[src/rtl/cook_sequencer.sv]
// Microwave cook-run sequencer: whole-second countdown, 10 s magnetron duty window, pause/done handling.
// Optional feature macro COOK_BEEP_EN adds a `beep` output held for 3 ticks after completion.
module cook_sequencer #(
  parameter int unsigned CLK_PER_SEC = 1000,
  parameter int unsigned TIME_W      = 10
) (
  input  logic              clk,
  input  logic              rst,
  input  logic              start_,
  input  logic              stop_,
  input  logic              clear_,
  input  logic              door_closed,
  input  logic              load,
  input  logic [TIME_W-1:0] load_secs,
  input  logic [3:0]        power,
  output logic              mag_on,
  output logic              timer_done,
  output logic [TIME_W-1:0] secs_left,
  output logic [1:0]        state
`ifdef COOK_BEEP_EN
  ,
  output logic              beep
`endif
);

  localparam int unsigned PRE_W = $clog2(CLK_PER_SEC);
  localparam logic [PRE_W-1:0] PRE_LAST = PRE_W'(CLK_PER_SEC - 1);

  typedef enum logic [1:0] {
    S_IDLE  = 2'd0,
    S_COOK  = 2'd1,
    S_PAUSE = 2'd2,
    S_DONE  = 2'd3
  } state_e;

  state_e            state_q, state_d;
  logic [TIME_W-1:0] secs_q, secs_d;
  logic [3:0]        power_q, power_d;
  logic [3:0]        win_q, win_d;
  logic [PRE_W-1:0]  pre_q, pre_d;
  logic              start_h_q, stop_h_q, clear_h_q;
  logic              mag_on_q, mag_on_d;
  logic              timer_done_q, timer_done_d;
`ifdef COOK_BEEP_EN
  logic [1:0]        beep_cnt_q, beep_cnt_d;
  logic              beep_q, beep_d;
`endif

  logic start_ev_c, stop_ev_c, clear_ev_c, key_ev_c, tick_c;

  // Falling-edge key events; history resets to 1 so a key held through reset is not an event
  assign start_ev_c = start_h_q & ~start_;
  assign stop_ev_c  = stop_h_q  & ~stop_;
  assign clear_ev_c = clear_h_q & ~clear_;
  assign key_ev_c   = start_ev_c | stop_ev_c | clear_ev_c;
  assign tick_c     = (pre_q == PRE_LAST);

  // State and datapath registers
  always_ff @(posedge clk or posedge rst) begin
    if (rst) begin
      state_q      <= S_IDLE;
      secs_q       <= '0;
      power_q      <= '0;
      win_q        <= '0;
      pre_q        <= '0;
      start_h_q    <= 1'b1;
      stop_h_q     <= 1'b1;
      clear_h_q    <= 1'b1;
      mag_on_q     <= 1'b0;
      timer_done_q <= 1'b0;
`ifdef COOK_BEEP_EN
      beep_cnt_q   <= '0;
      beep_q       <= 1'b0;
`endif
    end else begin
      state_q      <= state_d;
      secs_q       <= secs_d;
      power_q      <= power_d;
      win_q        <= win_d;
      pre_q        <= pre_d;
      start_h_q    <= start_;
      stop_h_q     <= stop_;
      clear_h_q    <= clear_;
      mag_on_q     <= mag_on_d;
      timer_done_q <= timer_done_d;
`ifdef COOK_BEEP_EN
      beep_cnt_q   <= beep_cnt_d;
      beep_q       <= beep_d;
`endif
    end
  end

  // Next state and datapath; a key event in the same cycle always suppresses load
  always_comb begin
    state_d = state_q;
    secs_d  = secs_q;
    power_d = power_q;
    win_d   = win_q;
    pre_d   = pre_q;
    unique case (state_q)
      S_IDLE: begin
        if (clear_ev_c) begin
          secs_d = '0;
          win_d  = '0;
          pre_d  = '0;
        end else if (start_ev_c && !stop_ev_c && (secs_q != '0) && door_closed) begin
          state_d = S_COOK;
          pre_d   = '0;
        end else if (load && !key_ev_c) begin
          secs_d  = load_secs;
          power_d = power;
          win_d   = '0;
        end
      end
      S_COOK: begin
        if (clear_ev_c) begin
          state_d = S_IDLE;
          secs_d  = '0;
          win_d   = '0;
          pre_d   = '0;
        end else if (stop_ev_c || !door_closed) begin
          state_d = S_PAUSE;
        end else if (tick_c) begin
          pre_d  = '0;
          secs_d = secs_q - TIME_W'(1);
          win_d  = (win_q == 4'd9) ? 4'd0 : win_q + 4'd1;
          if (secs_q == TIME_W'(1)) state_d = S_DONE;
        end else begin
          pre_d = pre_q + PRE_W'(1);
        end
      end
      S_PAUSE: begin
        if (clear_ev_c || stop_ev_c) begin
          state_d = S_IDLE;
          secs_d  = '0;
          win_d   = '0;
          pre_d   = '0;
        end else if (start_ev_c && door_closed) begin
          state_d = S_COOK;
        end
      end
      S_DONE: begin
        if (key_ev_c) begin
          state_d = S_IDLE;
          pre_d   = '0;
        end else if (load) begin
          state_d = S_IDLE;
          secs_d  = load_secs;
          power_d = power;
          win_d   = '0;
          pre_d   = '0;
        end
`ifdef COOK_BEEP_EN
        else begin
          pre_d = tick_c ? '0 : pre_q + PRE_W'(1);
        end
`endif
      end
    endcase
  end

`ifdef COOK_BEEP_EN
  // Beep tick budget: loaded on DONE entry, spent on DONE ticks
  always_comb begin
    beep_cnt_d = beep_cnt_q;
    if (state_d != S_DONE)                     beep_cnt_d = '0;
    else if (state_q != S_DONE)                beep_cnt_d = 2'd3;
    else if (tick_c && (beep_cnt_q != '0))     beep_cnt_d = beep_cnt_q - 2'd1;
  end
`endif

  // Registered outputs derived from the next state
  always_comb begin
    mag_on_d     = (state_d == S_COOK) && (win_d < power_d);
    timer_done_d = (state_d == S_DONE);
`ifdef COOK_BEEP_EN
    beep_d       = (state_d == S_DONE) && (beep_cnt_d != '0);
`endif
  end

  assign mag_on     = mag_on_q;
  assign timer_done = timer_done_q;
  assign secs_left  = secs_q;
  assign state      = state_q;
`ifdef COOK_BEEP_EN
  assign beep       = beep_q;
`endif

endmodule

[config.mk]
export PLATFORM = ihp-sg13g2
export DESIGN_NAME = cook_sequencer
export DESIGN_NICKNAME = d
export VERILOG_FILES = /design/src/rtl/cook_sequencer.sv
export SDC_FILE = /design/constraint.sdc
export NUM_CORES = 1
export LEC_CHECK = 0
export BUFFER_PORTS_ARGS = -buffer_cell sg13g2_buf_2
export CAP_MARGIN = 5
export CORE_MARGIN = 20
export CORE_UTILIZATION = 25
export DETAILED_ROUTE_END_ITERATION = 7
export PLACE_DENSITY = 0.51
export RECOVER_POWER = 25
export SYNTH_ARGS = -nofsm -noshare
export SYNTH_HDL_FRONTEND = slang
export SYNTH_SLANG_ARGS = --single-unit
[constraint.sdc]
create_clock -name clk -period 2.15 [get_ports clk]
set_clock_uncertainty 0.15 [all_clocks]
set_input_delay 0 -clock clk [delete_from_list [all_inputs] [get_ports clk]]
set_output_delay 0 -clock clk [all_outputs]
set_load 0.05 [all_outputs]
==> results.yml <==
synth:
  synthTopCellsByArea: "dfrbpq_1 46%, o21ai_1 8.0%, nand2_1 5.0%"
  synth.ff_latch_count: 35
  synthesis.area_um2: 3739
  syn-mean-instance-area_um2: 15.08
  ys_seq_area_frac: 0.4586
  ys_types: 37
  synth-main-ff-cell: "dfrbpq_1"
  postSynthCellCount: 248
  ys_warn_count: 1
  syn-num-nets: 269
  synth_top_area_share: 0.4586
  synth_area_leader_cell: "dfrbpq_1"
worst_setup_path:
  r2r_end: "pre_q[9]"
  crit_fanout: 5
  critPathLaunchType: "input pin"
  endpoint_kind: "flop"
  r2r-start: "state[1]"
  path_class: "in2reg"
  cp.required_ps: 2090
  ff2ff_setup_slack_ps: 410
  rr_worst_depth: 8
  critPathArrivalTime_ps: 1690
placement:
  dp_slack_ps: 421.7
  port_buffers: 34
  place_area_um2: 4079
  placedCellCount: 290
  gp_congestion: 0.4967
  hpwl_um: 6166
clocking:
  clock_latency_ps: 230
  cts_root_buf: "buf_4"
  cts_buffer_depth: 2
  postCtsSetupRepairBufs: 0
  cts_tree: "done"
  cts_resized: 0
  clk_pin_slew_ps: 40
  cts_sinks: 35
  numCtsBuffers: 9
  htreeDepth: 3
  ctsHoldBuffers: 20
cells_and_area:
  multi_input_area_um2: 1849
  area_delta_synth_final_pct: 21.35
  fin_area_um2: 4538
  drive_gt1_frac: 0.1235
  final_cells: 324
  fin_util: 0.3176
  seq_area_um2: 1715
  fillers: 957
  nets: 342
  diodes: 0
route:
  antenna_left: 0
  drc: 0
  detail_route.wirelength_um: 8061
  wl_metal3_um: 3760
  wl_metal4_um: 217
  num_vias: 1982
  avgRoutedWirePerCell_um: 24.88
  dr.pass1.iters: 4
  detail_route.iter0.violations: 104
  wl_metal2_um: 4083
  routed_via_density: 6.117
hold_path:
  hold_depth: 3
  min_from: "start_"
  worst_hold_path_type: "in2reg"
  min_to: "start_h_q"
global_routing:
  grt_pass1_wl_um: 12410
  grt_max_degree: 9
  gr-total-overflow: 0
  antenna_found_initial: 0
  grt_pass1_vias: 2021
  grt_usage: 0.04281
sta:
  final_max_slew_viol_count: 0
  setup_viol: 0
  setup_slack_ps: 398.5
  tightest_slew_ps: 321.4
  fmax_mhz: 570.9
  hold_viol: 0
  rsz0062_at_grt: "no"
  finalSetupTns_ps: 0
  post-route-period-util: 0.8147
  min_period_ps: 1752
  fanout_violations: 0
  max_slew_margin: 0.8718
power:
  clock_power_share: 0.176
  peakVddDrop_uv: 3183
  power.density_nw_per_um2: 400.1
  share_comb_of_total_power: 0.247
  p_leak_nw: 627.8
  power.internal_mw: 1.319
  switchingPower_mw: 0.4960
  sw_frac_of_total: 0.2732
  pwr-share-seq: 0.577
die:
  ios: 35
  die_height_um: 162.3
  initial_core_util: 0.2617
  die-area_um2: 26340
  placementRows: 31
  core_area_um2: 14290
  fp.dieW_um: 162.3
  nWellTaps: 0
run_status:
  status: "finished, final reports clean"
flow_run:
  max-cap-violations: 0
## synthesized netlist by cell type, types with 6 or more instances
cell / n
nand2b_1: 6
a21oi_1: 16
nor2b_1: 9
a22oi_1: 14
dfrbpq_1: 35
nor3_1: 6
o21ai_1: 33
nand2_1: 26
inv_1: 18
and2_1: 9
xnor2_1: 6
nor2_1: 21
## critical path, cell delays in order
cell and delay [ps]:
dlygate4sd3_1 370, buf_1 130, nor2_2 80, or4_2 250, a21o_2 180, a221oi_1 240
nor2_1 100, nor3_1 120, a221oi_1 70, a221oi_1 150
## kinds of logic (layout without fill, tap and decap cells)
logic type	Yosys count	in the layout	synth area share
xor gates and xnor gates	7	7	0.02718
muxes	5	5	0.02426
buffers and inverters	25	101	0.04707
and+or+nand+nor	106	106	0.2567
AOI/OAI and AO/OA	70	70	0.1862
DFF	35	35	0.4586
## layer usage
metal	track usage	share of wire
Metal3	0.07028	0.47
Metal2	0.1047	0.51
Metal5	0.0002692	0
Metal4	0	0.027
## cell usage in the layout, fill, tap and decap left out, types with 2 or more instances in the layout
cell type / n
a21oi_1: 16
dfrbpq_1: 35
buf_1: 28
or4_1: 3
buf_4: 9
nor2b_1: 9
a22oi_1: 14
buf_2: 20
or2_1: 3
inv_1: 23
nor3_1: 6
nand4_1: 4
a221oi_1: 5
xnor2_1: 6
mux2_1: 5
and2_1: 9
nor4_1: 2
nand3_1: 5
nor2_2: 3
nand2_1: 26
dlygate4sd3_1: 20
nand2b_1: 6
o21ai_1: 33
nor2_1: 21
## state kept, by name (all words and copies together), names as in the netlist
signal / flops
power_q: 4
mag_on: 1
stop_h_q: 1
secs_left: 10
state: 2
pre_q: 10
win_q: 4
timer_done: 1
clear_h_q: 1
start_h_q: 1
## metrics by stage
step	hold WS [ps]	power (mW)
finish	102.7	1.815
CTS	86.31	1.849
global placement	-30.05	1.500
floorplan	-99.16	1.369
detailed placement	-24.02	1.498
global route	99.18	1.907
## power by group through the flow
stage,combinational (mW),sequential [mW],clock (mW)
global route,0.491,1.06,0.359
global placement,0.442,1.06,0
finish,0.449,1.05,0.319
CTS,0.466,1.05,0.334
floorplan,0.224,1.15,0
detailed placement,0.438,1.06,0
## how the worst max path moves through the flow
stage | from | end | cells after the start | slack, ps
after global routing | state[1] | pre_q[9] | 8 | 210
after CTS | pre_q[8] | mag_on | 8 | 400
after detailed placement | pre_q[8] | mag_on | 8 | 420
final | stop_ | mag_on | 10 | 400
after floorplan | secs_left[3] | pre_q[9] | 9 | 500
after global placement | pre_q[8] | mag_on | 8 | 440
## area by class of cell
class                      count  share of cell area
inverter                      19             0.02319
clock inverter                 5            0.005998
timing repair buffer          68              0.1567
sequential                    35              0.3778
clock buffer                   9             0.02879
multi-input combinational    188              0.4074
Power figures use the tool's default switching activity.
